--- src/rtl/col_scheduler_if.sv ---
// Read-request channel from col_scheduler (master) to the frame-buffer read path (slave).
interface col_scheduler_if #(
  parameter int unsigned THETA_RES = 27,
  parameter int unsigned NUM_COLS  = 64
);
  localparam int unsigned CW = $clog2(NUM_COLS);

  logic                 req_valid_out;
  logic                 req_ready_in;
  logic [CW-1:0]        req_col_out;
  logic [THETA_RES-1:0] req_theta_out;

  modport master (
    output req_valid_out,
    output req_col_out,
    output req_theta_out,
    input  req_ready_in
  );

  modport slave (
    input  req_valid_out,
    input  req_col_out,
    input  req_theta_out,
    output req_ready_in
  );
endinterface

--- src/rtl/col_scheduler.sv ---
// Per-slice column sequencer: issues one read request per enabled column, lowest first.
// Optional COL_SCHED_DROP_CNT_EN builds a saturating count of overwritten pending slices.
module col_scheduler #(
  parameter int unsigned THETA_RES = 27,
  parameter int unsigned NUM_COLS  = 64
) (
  input  logic                 clk_in,
  input  logic                 rst_n_in,
  input  logic [THETA_RES-1:0] theta_in,
  input  logic                 theta_valid_in,
  input  logic [NUM_COLS-1:0]  col_en_in,
  col_scheduler_if.master      req,
  output logic                 slice_done_out,
  output logic                 busy_out,
  output logic [15:0]          drop_count_out
);
  localparam int unsigned CW = $clog2(NUM_COLS);

  typedef enum logic [1:0] {StIdle, StScan, StDone} state_e;

  state_e               state_q, state_d;
  logic [THETA_RES-1:0] theta_q, theta_d;
  logic [NUM_COLS-1:0]  mask_q, mask_d;
  logic [CW-1:0]        cursor_q, cursor_d;
  logic                 pend_valid_q, pend_valid_d;
  logic [THETA_RES-1:0] pend_theta_q, pend_theta_d;
  logic [NUM_COLS-1:0]  pend_mask_q, pend_mask_d;
  logic                 drop_evt;
  logic                 found;
  logic [CW-1:0]        scan_col;
  logic                 hs;

  // Lowest enabled column at or above the cursor.
  always_comb begin
    found    = 1'b0;
    scan_col = '0;
    for (int i = 0; i < NUM_COLS; i++) begin
      if (!found && mask_q[i] && (CW'(i) >= cursor_q)) begin
        found    = 1'b1;
        scan_col = CW'(i);
      end
    end
  end

  assign hs = req.req_valid_out && req.req_ready_in;

  always_comb begin
    state_d      = state_q;
    theta_d      = theta_q;
    mask_d       = mask_q;
    cursor_d     = cursor_q;
    pend_valid_d = pend_valid_q;
    pend_theta_d = pend_theta_q;
    pend_mask_d  = pend_mask_q;
    drop_evt     = 1'b0;
    unique case (state_q)
      StIdle: begin
        // An empty mask still passes through one scan cycle before DONE.
        if (theta_valid_in) begin
          theta_d  = theta_in;
          mask_d   = col_en_in;
          cursor_d = '0;
          state_d  = StScan;
        end
      end
      StScan: begin
        if (theta_valid_in) begin
          pend_valid_d = 1'b1;
          pend_theta_d = theta_in;
          pend_mask_d  = col_en_in;
          drop_evt     = pend_valid_q;
        end
        if (hs) begin
          mask_d[scan_col] = 1'b0;
          cursor_d         = scan_col + CW'(1);
        end
        if (mask_d == '0) state_d = StDone;
      end
      StDone: begin
        pend_valid_d = 1'b0;
        if (theta_valid_in || pend_valid_q) begin
          // A fresh theta beats the stale pending entry, which is then counted as dropped.
          drop_evt = theta_valid_in && pend_valid_q;
          if (theta_valid_in) begin
            theta_d = theta_in;
            mask_d  = col_en_in;
          end else begin
            theta_d = pend_theta_q;
            mask_d  = pend_mask_q;
          end
          cursor_d = '0;
          state_d  = (mask_d == '0) ? StDone : StScan;
        end else begin
          state_d = StIdle;
        end
      end
      default: state_d = StIdle;
    endcase
  end

  always_ff @(posedge clk_in or negedge rst_n_in) begin
    if (!rst_n_in) begin
      state_q      <= StIdle;
      theta_q      <= '0;
      mask_q       <= '0;
      cursor_q     <= '0;
      pend_valid_q <= 1'b0;
      pend_theta_q <= '0;
      pend_mask_q  <= '0;
    end else begin
      state_q      <= state_d;
      theta_q      <= theta_d;
      mask_q       <= mask_d;
      cursor_q     <= cursor_d;
      pend_valid_q <= pend_valid_d;
      pend_theta_q <= pend_theta_d;
      pend_mask_q  <= pend_mask_d;
    end
  end

  assign req.req_valid_out = (state_q == StScan) && found;
  assign req.req_col_out   = (state_q == StScan) ? scan_col : '0;
  assign req.req_theta_out = theta_q;
  assign slice_done_out    = (state_q == StDone);
  assign busy_out          = (state_q != StIdle);

`ifdef COL_SCHED_DROP_CNT_EN
  logic [15:0] drop_cnt_q;

  always_ff @(posedge clk_in or negedge rst_n_in) begin
    if (!rst_n_in) begin
      drop_cnt_q <= '0;
    end else if (drop_evt && (drop_cnt_q != 16'hFFFF)) begin
      drop_cnt_q <= drop_cnt_q + 16'd1;
    end
  end

  assign drop_count_out = drop_cnt_q;
`else
  logic unused_drop_evt;
  assign unused_drop_evt = drop_evt;
  assign drop_count_out  = '0;
`endif
endmodule

--- src/flat_wrapper.sv ---
// flat-port wrapper written by rule: the top's interface ports become plain ports
module col_scheduler_flat 
#(
  parameter int unsigned THETA_RES = 27,
  parameter int unsigned NUM_COLS  = 64
)
  (clk_in, rst_n_in, theta_in, theta_valid_in, col_en_in, slice_done_out, busy_out, drop_count_out, req_req_valid_out, req_req_col_out, req_req_theta_out, req_req_ready_in);
  col_scheduler_if #(.THETA_RES(THETA_RES), .NUM_COLS(NUM_COLS)) req_i ();
  input  logic clk_in;
  input  logic rst_n_in;
  input  logic [THETA_RES-1:0] theta_in;
  input  logic theta_valid_in;
  input  logic [NUM_COLS-1:0] col_en_in;
  output logic slice_done_out;
  output logic busy_out;
  output logic [15:0] drop_count_out;
  output wire logic [$bits(req_i.req_valid_out)-1:0] req_req_valid_out;
  output wire logic [$bits(req_i.req_col_out)-1:0] req_req_col_out;
  output wire logic [$bits(req_i.req_theta_out)-1:0] req_req_theta_out;
  input wire logic [$bits(req_i.req_ready_in)-1:0] req_req_ready_in;
  assign req_req_valid_out = req_i.req_valid_out;
  assign req_req_col_out = req_i.req_col_out;
  assign req_req_theta_out = req_i.req_theta_out;
  assign req_i.req_ready_in = req_req_ready_in;
  col_scheduler #(.THETA_RES(THETA_RES), .NUM_COLS(NUM_COLS)) u_core (.clk_in(clk_in), .rst_n_in(rst_n_in), .theta_in(theta_in), .theta_valid_in(theta_valid_in), .col_en_in(col_en_in), .req(req_i), .slice_done_out(slice_done_out), .busy_out(busy_out), .drop_count_out(drop_count_out));
endmodule
--- config.mk ---
export PLATFORM = ihp-sg13g2
export DESIGN_NAME = col_scheduler_flat
export DESIGN_NICKNAME = d
export VERILOG_FILES = /design/src/rtl/col_scheduler_if.sv /design/src/rtl/col_scheduler.sv /design/src/flat_wrapper.sv
export SDC_FILE = /design/constraint.sdc
export NUM_CORES = 1
export LEC_CHECK = 0
export ABC_AREA = 1
export BUFFER_PORTS_ARGS = -buffer_cell sg13g2_buf_4
export CAP_MARGIN = 5
export CORE_MARGIN = 22
export CORE_UTILIZATION = 55
export DETAILED_ROUTE_END_ITERATION = 10
export PLACE_DENSITY = 0.77
export SETUP_SLACK_MARGIN = 0.5
export SLEW_MARGIN = 20
export SYNTH_ARGS = -nofsm -noshare
export SYNTH_HDL_FRONTEND = slang
export SYNTH_SLANG_ARGS = --single-unit
--- constraint.sdc ---
create_clock -name clk_in -period 8.3 [get_ports clk_in]
set_input_delay 1.245 -clock clk_in [delete_from_list [all_inputs] [get_ports clk_in]]
set_output_delay 1.245 -clock clk_in [all_outputs]
set_load 0.02 [all_outputs]
==> impl_metrics.yaml, run 1 <==
sta:
  drv_fanout: 1
  worst_clock_skew_ns: 0.007543
  rsz0062_at_grt: "no"
  fin_setup_tns_ns: 0
  relSlewSlack_pct: 81.38
  final_max_slew_viol_count: 0
  finalSetupViolCount: 0
  post-route-min-period_ns: 6.949
  fin_crit_sh_pct: 83.72
  tightestPinTransition_ns: 0.4668
  fmax_mhz: 143.9
  finalHoldViolCount: 0
cells_and_area:
  post-route-util_pct: 65.21
  nFillCells: 2110
  drive_above_1_share_pct: 10.79
  final_nets: 2135
  area_growth_pct: 15.88
  num_antenna_cells: 0
  multi_input_comb_area_um2: 10970
  regArea_um2: 9357
global_routing:
  grt_max_degree: 17
  grt_usage_pct: 13.02
  grt_pass1_vias: 13227
  grt_first_pass_wirelength_mm: 92.47
  antenna_found_initial: 0
  overflow: 0
clock_tree:
  numCtsBuffers: 49
  clock_latency_ns: 0.37
  clock-sinks: 191
  cts_hold_buf: 0
  clock_path_buffers: 3
  cts_tree: "built"
  ctsResizeCount: 0
  postCtsSetupBuffers: 0
  cts_root_buffer: "buf_8"
  htree_num_levels: 5
  path_clk_slew_ns: 0.03
status:
  violations: "max-fanout violations"
  status: "finished with violations"
die:
  placementRows: 53
  core_um2: 40970
  fp.dieH_um: 248.7
  die-area_um2: 61860
  initial_core_util_pct: 56.27
  n_tap_cell: 0
  die_x_um: 248.7
  io_pins: 147
power_and_ir_drop:
  power_density_nw_per_um2: 174.0
  irDropWorstVdd_mv: 7.893
  p_leak_nw: 1050
placed_design:
  gp_congestion: 0.5759
  io_buffer_count: 130
  dpl.hpwl_mm: 50.79
critical_path:
  startpoint_type: "register"
  cpPeakStageDelay_ns: 0.28
  cp_slowest_cell: "nand4_1"
  cp.required_ns: 7.05
  critPathMaxFanout: 8
  cp.arrival_ns: 5.70
  worstSetupEndpointType: "output port"
  cpMostUsedCell: "nand4_1"
  worstSetupPathType: "reg2out"
drt:
  vias: 13779
  drc: 0
  drtIter0Drc: 1217
  drt.antenna.violating_nets: 0
  drt-pass1-iter-count: 5
  routed_wl_mm: 61.54
  vias_per_cell: 6.758
  wl_per_cell_um: 30.18
yosys:
  synth_common_cells: "288 x nand2_1, 285 x inv_1, 191 x dfrbpq_1"
  synth_top_cell_area_share_pct: 40.60
  yosys.cell_types.count: 32
  synth_area_per_cell_um2: 12.83
  yosys.area.top_type: "dfrbpq_1"
  yosysWarnings: 1
  synth_seq_cells: 191
  netlist_instances: 1797
  synth_ff_type: "dfrbpq_1"
  post-synth-top-count-cell: "nand2_1"
  synth_area_um2: 23050
  seq_area_frac_synth_pct: 40.60
  yosys-top-cells-area: "dfrbpq_1 41%, nand2_1 9.1%, inv_1 6.7%"
hold_path:
  hold_path.class: "reg2reg"
job:
  cap_violations: 0
-- worst paths after layout --
| check | start | endpoint | slack (ns) | cells after the start |
|---|---|---|---|---|
| setup reg to reg | u_core.cursor_q[1]$_DFFE_PN0P_ | u_core.state_q[0]$_DFFE_PN0P_ | 1.89 | 48 |
| min in group asynchronous | rst_n_in | u_core.pend_mask_q[47]$_DFFE_PN0P_ | 1.08 | 1 |
| hold reg to reg | u_core.pend_mask_q[33]$_DFFE_PN0P_ | u_core.pend_mask_q[33]$_DFFE_PN0P_ | 0.29 | 2 |
| max in group asynchronous | rst_n_in | u_core.pend_theta_q[5]$_DFFE_PN0P_ | 5.91 | 6 |
| setup / recovery | u_core.cursor_q[1]$_DFFE_PN0P_ | req_req_col_out[4] | 1.35 | 38 |
| hold / removal | u_core.pend_mask_q[33]$_DFFE_PN0P_ | u_core.pend_mask_q[33]$_DFFE_PN0P_ | 0.29 | 2 |
-- metrics by stage --
stage | area (um2) | hold slack, ns | std cells | total power, mW | setup slack [ns]
2_1_floorplan | 23160 | 0.2680 | 1812 | 3.101 | 2.929
3_3_place_gp | 25200 | 0.2785 | 1989 | 3.680 | 2.271
3_5_place_dp | 25200 | 0.2826 | 1989 | 3.724 | 1.941
4_1_cts | 26710 | 0.2908 | 2039 | 4.605 | 1.519
5_1_grt | 26710 | 0.3042 | 2039 | 4.865 | 0.7343
6_report | 26710 | 0.2907 | 2039 | 4.648 | 1.352
-- worst max-delay path: cells and delay by family, from the launching register on --
kind            cells  cell delay [ns]
compound gates      2             0.28
flops               1             0.19
buf+inv             4             0.54
simple gates       32             4.30
-- power breakdown --
| part | internal (mW) | switching (mW) |
|---|---|---|
| Sequential | 1.88 | 0.167 |
| Clock | 0.573 | 0.302 |
| Combinational | 0.620 | 1.11 |
-- registers in the layout, summed over array words and instances (netlist names) --
name / count
u_core.mask_q: 64
u_core.req.req_theta_out: 27
u_core.cursor_q: 6
u_core.pend_valid_q: 1
u_core.state_q: 2
u_core.pend_theta_q: 27
u_core.pend_mask_q: 64
-- layout make-up --
class / instances / area share, %
clock inverter: 1 / 0.02038
clock buffer: 49 / 5.631
tie: 16 / 0.4347
timing repair buffer: 304 / 11.79
sequential: 191 / 35.03
multi-input combinational: 1186 / 41.06
inverter: 292 / 6.038
-- kinds of logic (layout without fill, tap and decap cells) --
kind of cell	Yosys count	count (layout)	share of synthesized area (%)
muxes	26	26	2.047
other	1	16	0.03149
AOI/OAI and AO/OA	401	401	17.90
buffers and inverters	419	646	11.80
DFF	191	191	40.60
and+or+nand+nor	759	759	27.63
-- layout by cell type, fill, tap and decap left out, types with 4 or more instances in the layout --
cell and count:
buf_4 130, nor3_1 56, inv_2 4, and2_1 4, a21oi_2 9, buf_16 16, nand2b_1 47, o21ai_1 152
nor2_1 152, dfrbpq_1 191, nand2_2 8, a221oi_1 55, nand4_1 57, nor3_2 9, and3_1 5, a22oi_1 74
buf_8 33, nand2_1 288, inv_1 286, tielo 16, mux2_1 26, buf_1 174, nor2_2 7, nor2b_1 17
a21oi_1 109, nor4_1 26, nand3_1 78
-- layer usage --
layer   track usage [%]  up-vias  routed length, um  share of wire [%]
Metal1                -     6621                  -                  -
Metal2            31.04     6371              28270                 46
Metal3            20.96      739              27730                 45
Metal4            1.185       48               5099                8.3
Metal5          0.07281        -                444               0.72
Power figures use the tool's default switching activity.
==> run 2, diff against run 1 <==
--- a/config.mk
+++ b/config.mk
@@ -5,7 +5,7 @@
 export SDC_FILE = /design/constraint.sdc
 export NUM_CORES = 1
 export LEC_CHECK = 0
-export ABC_AREA = 1
+export ABC_AREA = 0
 export BUFFER_PORTS_ARGS = -buffer_cell sg13g2_buf_4
 export CAP_MARGIN = 5
 export CORE_MARGIN = 22
==> constraint.sdc (replaced) <==
create_clock -name clk_in -period 6.4 [get_ports clk_in]
set_input_delay 0.96 -clock clk_in [delete_from_list [all_inputs] [get_ports clk_in]]
set_output_delay 0.96 -clock clk_in [all_outputs]
set_load 0.02 [all_outputs]
==> impl_metrics.yaml, run 2 <==
power_and_ir_drop:
  internal_power_mw: 3.236
  p_comb_share_pct: 36.0
  irDropWorstVdd_mv: 4.518
  power.share.clock_pct: 23.1
  p_leak_nw: 1093
  power.switching_mw: 1.653
  power_density_nw_per_um2: 190.5
  switching_share_pct: 33.81
  seq_power_share_pct: 41.0
critical_path:
  rr_worst_depth: 18
  cpMostUsedCell: "buf_1"
  critPathMaxFanout: 8
  regToRegSetupSlack_ns: 2.45
  startpoint_type: "register"
  cp.required_ns: 5.44
  worstSetupPathType: "reg2out"
  worstSetupEndpointType: "output port"
  cp_slowest_cell: "nor3_1"
  r2r-end: "u_core.state_q[1]$_DFFE_PN0P_"
  cp.arrival_ns: 3.26
  cpPeakStageDelay_ns: 0.48
  path_cells: "buf_1, buf_1, buf_1, or2_1, o21ai_1, a21oi_1, a21oi_1, nor3_1, buf_1, buf_1, and4_1, nor4_1, nand4_1, nor2_1, nor2_1, buf_4"
  r2r-start: "u_core.cursor_q[2]$_DFFE_PN0P_"
cells_and_area:
  final_nets: 1816
  num_antenna_cells: 0
  area_growth_pct: 13.94
  layout_commonest_cell: "o21ai_1"
  post-route-util_pct: 63.39
  drive_above_1_share_pct: 10.70
  largestRegisters: "u_core.mask_q x64, u_core.pend_mask_q x64"
  final_cell_mix: "207 x o21ai_1, 191 x dfrbpq_1, 153 x nand2_1"
yosys:
  post-synth-top-count-cell: "o21ai_1"
  yosys-top-cells-area: "dfrbpq_1 42%, o21ai_1 8.3%, mux2_1 7.1%"
  synth_common_cells: "207 x o21ai_1, 191 x dfrbpq_1, 153 x nand2_1"
  synth_seq_cells: 191
  synth_ff_type: "dfrbpq_1"
  synth_area_per_cell_um2: 14.81
  netlist_instances: 1521
  seq_area_frac_synth_pct: 41.55
  yosysWarnings: 1
  synth_top_cell_area_share_pct: 41.55
  synth_area_um2: 22520
  yosys.cell_types.count: 34
  yosys.area.top_type: "dfrbpq_1"
clock_tree:
  clock_latency_ns: 0.38
  cts_root_buffer: "buf_8"
  clock-sinks: 191
  ctsResizeCount: 0
  cts_hold_buf: 0
  cts_tree: "built"
  postCtsSetupBuffers: 0
  numCtsBuffers: 49
  clock_path_buffers: 3
  htree_num_levels: 5
  path_clk_slew_ns: 0.03
die:
  die_x_um: 246.4
  fp.dieH_um: 246.4
  initial_core_util_pct: 55.64
  die-area_um2: 60700
  core_um2: 40480
  io_pins: 147
  n_tap_cell: 0
  placementRows: 53
sta:
  relSlewSlack_pct: 78.48
  worst_clock_skew_ns: 0.01190
  fin_setup_tns_ns: 0
  post-route-min-period_ns: 4.216
  tightestPinTransition_ns: 0.5396
  rsz0062_at_grt: "no"
  fin_crit_sh_pct: 65.87
  finalSetupViolCount: 0
  final_max_slew_viol_count: 0
  finalHoldViolCount: 0
  fmax_mhz: 237.2
  drv_fanout: 1
  worst_slack_ns: 2.184
hold_path:
  hold_start: "u_core.req.req_theta_out[8]$_DFFE_PN0P_"
  min_to: "u_core.req.req_theta_out[8]$_DFFE_PN0P_"
  holdPathStages: 2
  hold_path.class: "reg2reg"
drt:
  drc: 0
  routed_wl_mm: 58.68
  drtIter0Drc: 1163
  vias_per_cell: 7.359
  drt-pass1-iter-count: 5
  wl_per_cell_um: 34.12
  vias: 12657
  drt.antenna.violating_nets: 0
status:
  violations: "max-fanout violations"
  status: "finished with violations"
global_routing:
  grt_use_metal2_pct: 28.54
  grt_first_pass_wirelength_mm: 88.38
  overflow: 0
  antenna_found_initial: 0
  grt_pass1_vias: 12577
  metal4_usage_pct: 0.9483
  top_usage_layer: "Metal2"
  grt_usage_pct: 12.45
  metal3_usage_pct: 21.01
  grt_max_degree: 17
placed_design:
  dp_slack_ns: 2.678
  io_buffer_count: 130
  gp_congestion: 0.6501
  dpl.hpwl_mm: 47.10
job:
  cap_violations: 0
==> run 2: cell types whose count changed after synthesis, moves of 36 or more <==
cell and delta:
and2_1 +36, nor2b_1 +70, inv_1 -239, mux2_1 +62
nor2_1 -88, or2_1 +46, nand2_1 -135, o21ai_1 +55
==> run 2: worst max path at each step <==
stage / slack [ns] / depth (start not counted) / endpoint / from
global placement: 2.81 / 16 / req_req_col_out[1] / u_core.cursor_q[5]$_DFFE_PN0P_
floorplan: 3.58 / 14 / req_req_col_out[0] / u_core.cursor_q[1]$_DFFE_PN0P_
detailed placement: 2.68 / 18 / u_core.state_q[1]$_DFFE_PN0P_ / u_core.cursor_q[2]$_DFFE_PN0P_
CTS: 2.27 / 16 / req_req_col_out[1] / u_core.cursor_q[5]$_DFFE_PN0P_
global route: 1.94 / 16 / req_req_col_out[1] / u_core.cursor_q[5]$_DFFE_PN0P_
finish: 2.18 / 16 / req_req_col_out[1] / u_core.cursor_q[2]$_DFFE_PN0P_
==> run 2: layout make-up <==
class	count	area (um2)
Clock buffer	49	1504
Clock inverter	1	5.443
Fill cell	2062	14820
Inverter	46	250.4
Multi-Input combinational cell	1138	11460
Sequential cell	191	9357
Tie cell	16	116.1
Timing Repair Buffer	279	2968
==> run 2: critical path: cells and delay by family, from the launching register on <==
kind | cells | cell delay (ns)
compound gates | 3 | 0.47
flops | 1 | 0.21
buf+inv | 6 | 1.00
simple gates | 7 | 1.20
==> run 2: metrics by stage <==
stage          power (mW)  cell area (um2)  hold slack (ns)  std cells
6_report            4.890            25660           0.2858       1720
5_1_grt             5.092            25660           0.2959       1720
4_1_cts             4.818            25660           0.2862       1720
3_5_place_dp        3.690            24150           0.2786       1670
3_3_place_gp        3.682            24150           0.2754       1670
2_1_floorplan       3.278            22630           0.2722       1536
==> run 2: layer usage <==
layer   part of all wire (%)  wire length (um)
Metal3                    47             27330
Metal5                   1.3               780
Metal2                    44             26100
Metal4                   7.6              4466
==> run 2: power by group through the flow <==
| stage | clock network, mW | registers [mW] | logic [mW] |
|---|---|---|---|
| finish | 1.13 | 2.00 | 1.76 |
| global route | 1.18 | 2.02 | 1.90 |
| CTS | 1.12 | 2.00 | 1.70 |
| detailed placement | 0 | 2.01 | 1.68 |
| global placement | 0 | 2.00 | 1.68 |
| floorplan | 0 | 1.95 | 1.33 |
==> run 2: logic make-up (layout without fill, tap and decap cells) <==
logic type | count (synthesis) | after routing | share of synthesized area (%)
AOI/OAI and AO/OA | 410 | 410 | 17.92
xor gates and xnor gates | 1 | 1 | 0.06445
buffers and inverters | 191 | 375 | 7.541
DFF | 191 | 191 | 41.55
muxes | 88 | 88 | 7.090
other | 1 | 16 | 0.03223
and+or+nand+nor | 639 | 639 | 25.80
==> run 3, diff against run 2 <==
==> constraint.sdc (replaced) <==
create_clock -name clk_in -period 4 [get_ports clk_in]
set_input_delay 0.6 -clock clk_in [delete_from_list [all_inputs] [get_ports clk_in]]
set_output_delay 0.6 -clock clk_in [all_outputs]
set_load 0.02 [all_outputs]
==> impl_metrics.yaml, run 3 (synthesized netlist as in run 2, its figures left out) <==
status:
  status: "finished with violations"
  violations: "max-fanout violations"
sta:
  fin_crit_sh_pct: 84.56
  finalSetupViolCount: 0
  tightestPinTransition_ns: 0.4041
  fmax_mhz: 295.6
  fin_hold_ws_ns: 0.2825
  relSlewSlack_pct: 83.88
  finalHoldViolCount: 0
  worst_slack_ns: 0.6174
  drv_fanout: 1
  final_max_slew_viol_count: 0
  post-route-min-period_ns: 3.383
  fin_setup_tns_ns: 0
  rsz0062_at_grt: "yes"
  worst_clock_skew_ns: 0.007915
die:
  io_pins: 147
  placementRows: 53
  fp.dieH_um: 246.4
  core_um2: 40480
  n_tap_cell: 0
  die_x_um: 246.4
  die-area_um2: 60700
  initial_core_util_pct: 55.64
global_routing:
  grt_max_degree: 17
  grt_pass1_vias: 12552
  overflow: 0
  grt_first_pass_wirelength_mm: 87.49
  grt_usage_pct: 12.33
  antenna_found_initial: 0
critical_path:
  worstSetupPathType: "reg2out"
  cp_slowest_cell: "nand4_1"
  path_cells: "buf_1, nor2_1, buf_1, and2_1, a221oi_1, and2_1, nand4_1, nor4_1, a221oi_1, and2_1, and2_1, nor2_1, buf_4"
  critPathMaxFanout: 8
  worst-path-buf-inv: 3
  cpMostUsedCell: "and2_1"
  startpoint_type: "register"
  worstSetupEndpointType: "output port"
  cp.required_ns: 3.40
  cp.arrival_ns: 2.78
  cpLargestDelayFamily: "simple AND/OR/NAND/NOR gates"
  cpPeakStageDelay_ns: 0.38
cells_and_area:
  nFillCells: 2026
  regArea_um2: 9357
  final_nets: 1863
  area_growth_pct: 15.77
  num_antenna_cells: 0
  final_cell_mix: "207 x o21ai_1, 191 x dfrbpq_1, 183 x buf_1"
  finalNonFillerCells: 1767
  final_cell_area_um2: 26080
  drive_above_1_share_pct: 11.77
  largestRegisters: "u_core.mask_q x64, u_core.pend_mask_q x64"
  multi_input_comb_area_um2: 11510
  layout_commonest_cell: "o21ai_1"
  post-route-util_pct: 64.41
power_and_ir_drop:
  total_power_mw: 7.952
  power_density_nw_per_um2: 305.0
  power.share.clock_pct: 22.5
  irDropWorstVdd_mv: 6.932
  p_comb_share_pct: 37.2
  seq_power_share_pct: 40.3
  internal_power_mw: 5.272
  power.switching_mw: 2.679
  p_leak_nw: 1079
  switching_share_pct: 33.69
placed_design:
  place_area_um2: 24210
  io_buffer_count: 130
  dpl.hpwl_mm: 47.38
  dp_slack_ns: 0.7134
  dp.cells: 1678
  gp_congestion: 0.6190
clock_tree:
  numCtsBuffers: 49
  clock-sinks: 191
  cts_tree: "built"
  clock_latency_ns: 0.37
  path_clk_slew_ns: 0.04
  htree_num_levels: 5
  clock_path_buffers: 3
  cts_root_buffer: "buf_8"
drt:
  routed_wl_mm: 58.87
  drtIter0Drc: 1146
  wl_per_cell_um: 33.32
  drc: 0
  vias_per_cell: 7.234
  drt-pass1-iter-count: 5
  wl_metal3_mm: 27.25
  vias: 12783
  wl_metal2_mm: 25.67
  wl_metal4_mm: 5.355
  drt.antenna.violating_nets: 0
job:
  cap_violations: 0
hold_path:
  hold_path.class: "reg2reg"
## run 3: cell types whose count changed in the layout (fill, tap and decap cells not counted), moves of 2 or more
cell     before  now
nor2_2        0    2
a21oi_2       1    3
buf_1       149  183
buf_2         0   13
nor3_1       23   20
nor2_1       64   62
nor3_2        1    4
a21oi_1      93   91
## run 3: power by group through the flow
stage | registers [mW] | logic (mW) | clock network, mW
after floorplan | 3.12 | 2.13 | 0
after global placement | 3.21 | 2.67 | 0
after detailed placement | 3.22 | 2.70 | 0
after CTS | 3.20 | 2.73 | 1.78
after global routing | 3.22 | 3.19 | 1.86
final | 3.21 | 2.96 | 1.79
## run 3: final cells by class
class / count / share of cell area, %
flip-flops and latches: 191 / 35.88
repair buffers: 326 / 12.78
multi-input cells: 1138 / 44.13
clock buffers: 49 / 5.768
inverters: 46 / 0.9672
tie cells: 16 / 0.4453
clock inverters: 1 / 0.02087
## run 3: metal layers
metal	GRT usage [%]	vias up	part of all wire, %
Metal1	-	6031	-
Metal2	28.16	5901	44
Metal4	1.084	64	9.1
Metal5	0.1696	-	1.0
Metal3	20.75	787	46
## run 3: path summary, 6_finish.rpt
check / startpoint / endpoint / slack (ns) / cells after the start
setup / recovery: u_core.cursor_q[4]$_DFFE_PN0P_ / req_req_col_out[2] / 0.62 / 13
hold / removal: u_core.req.req_theta_out[26]$_DFFE_PN0P_ / u_core.req.req_theta_out[26]$_DFFE_PN0P_ / 0.28 / 2
setup reg to reg: u_core.cursor_q[2]$_DFFE_PN0P_ / u_core.state_q[1]$_DFFE_PN0P_ / 0.63 / 16
hold reg to reg: u_core.req.req_theta_out[26]$_DFFE_PN0P_ / u_core.req.req_theta_out[26]$_DFFE_PN0P_ / 0.28 / 2
max in group asynchronous: rst_n_in / u_core.pend_mask_q[59]$_DFFE_PN0P_ / 2.56 / 5
min in group asynchronous: rst_n_in / u_core.pend_theta_q[6]$_DFFE_PN0P_ / 0.43 / 1
## run 3: what timing repair did
action                     4_1_cts  5_1_grt
setup buffers                    4       35
setup endpoints to repair        4        9
gates resized for setup          2       18
pin swaps                        5       20
hold buffers                     0        0
## run 3: tightest hold or removal path: stages, from the launching register on
cell and delay, ns:
dfrbpq_1 0.17, nand2_1 0.04, o21ai_1 0.04
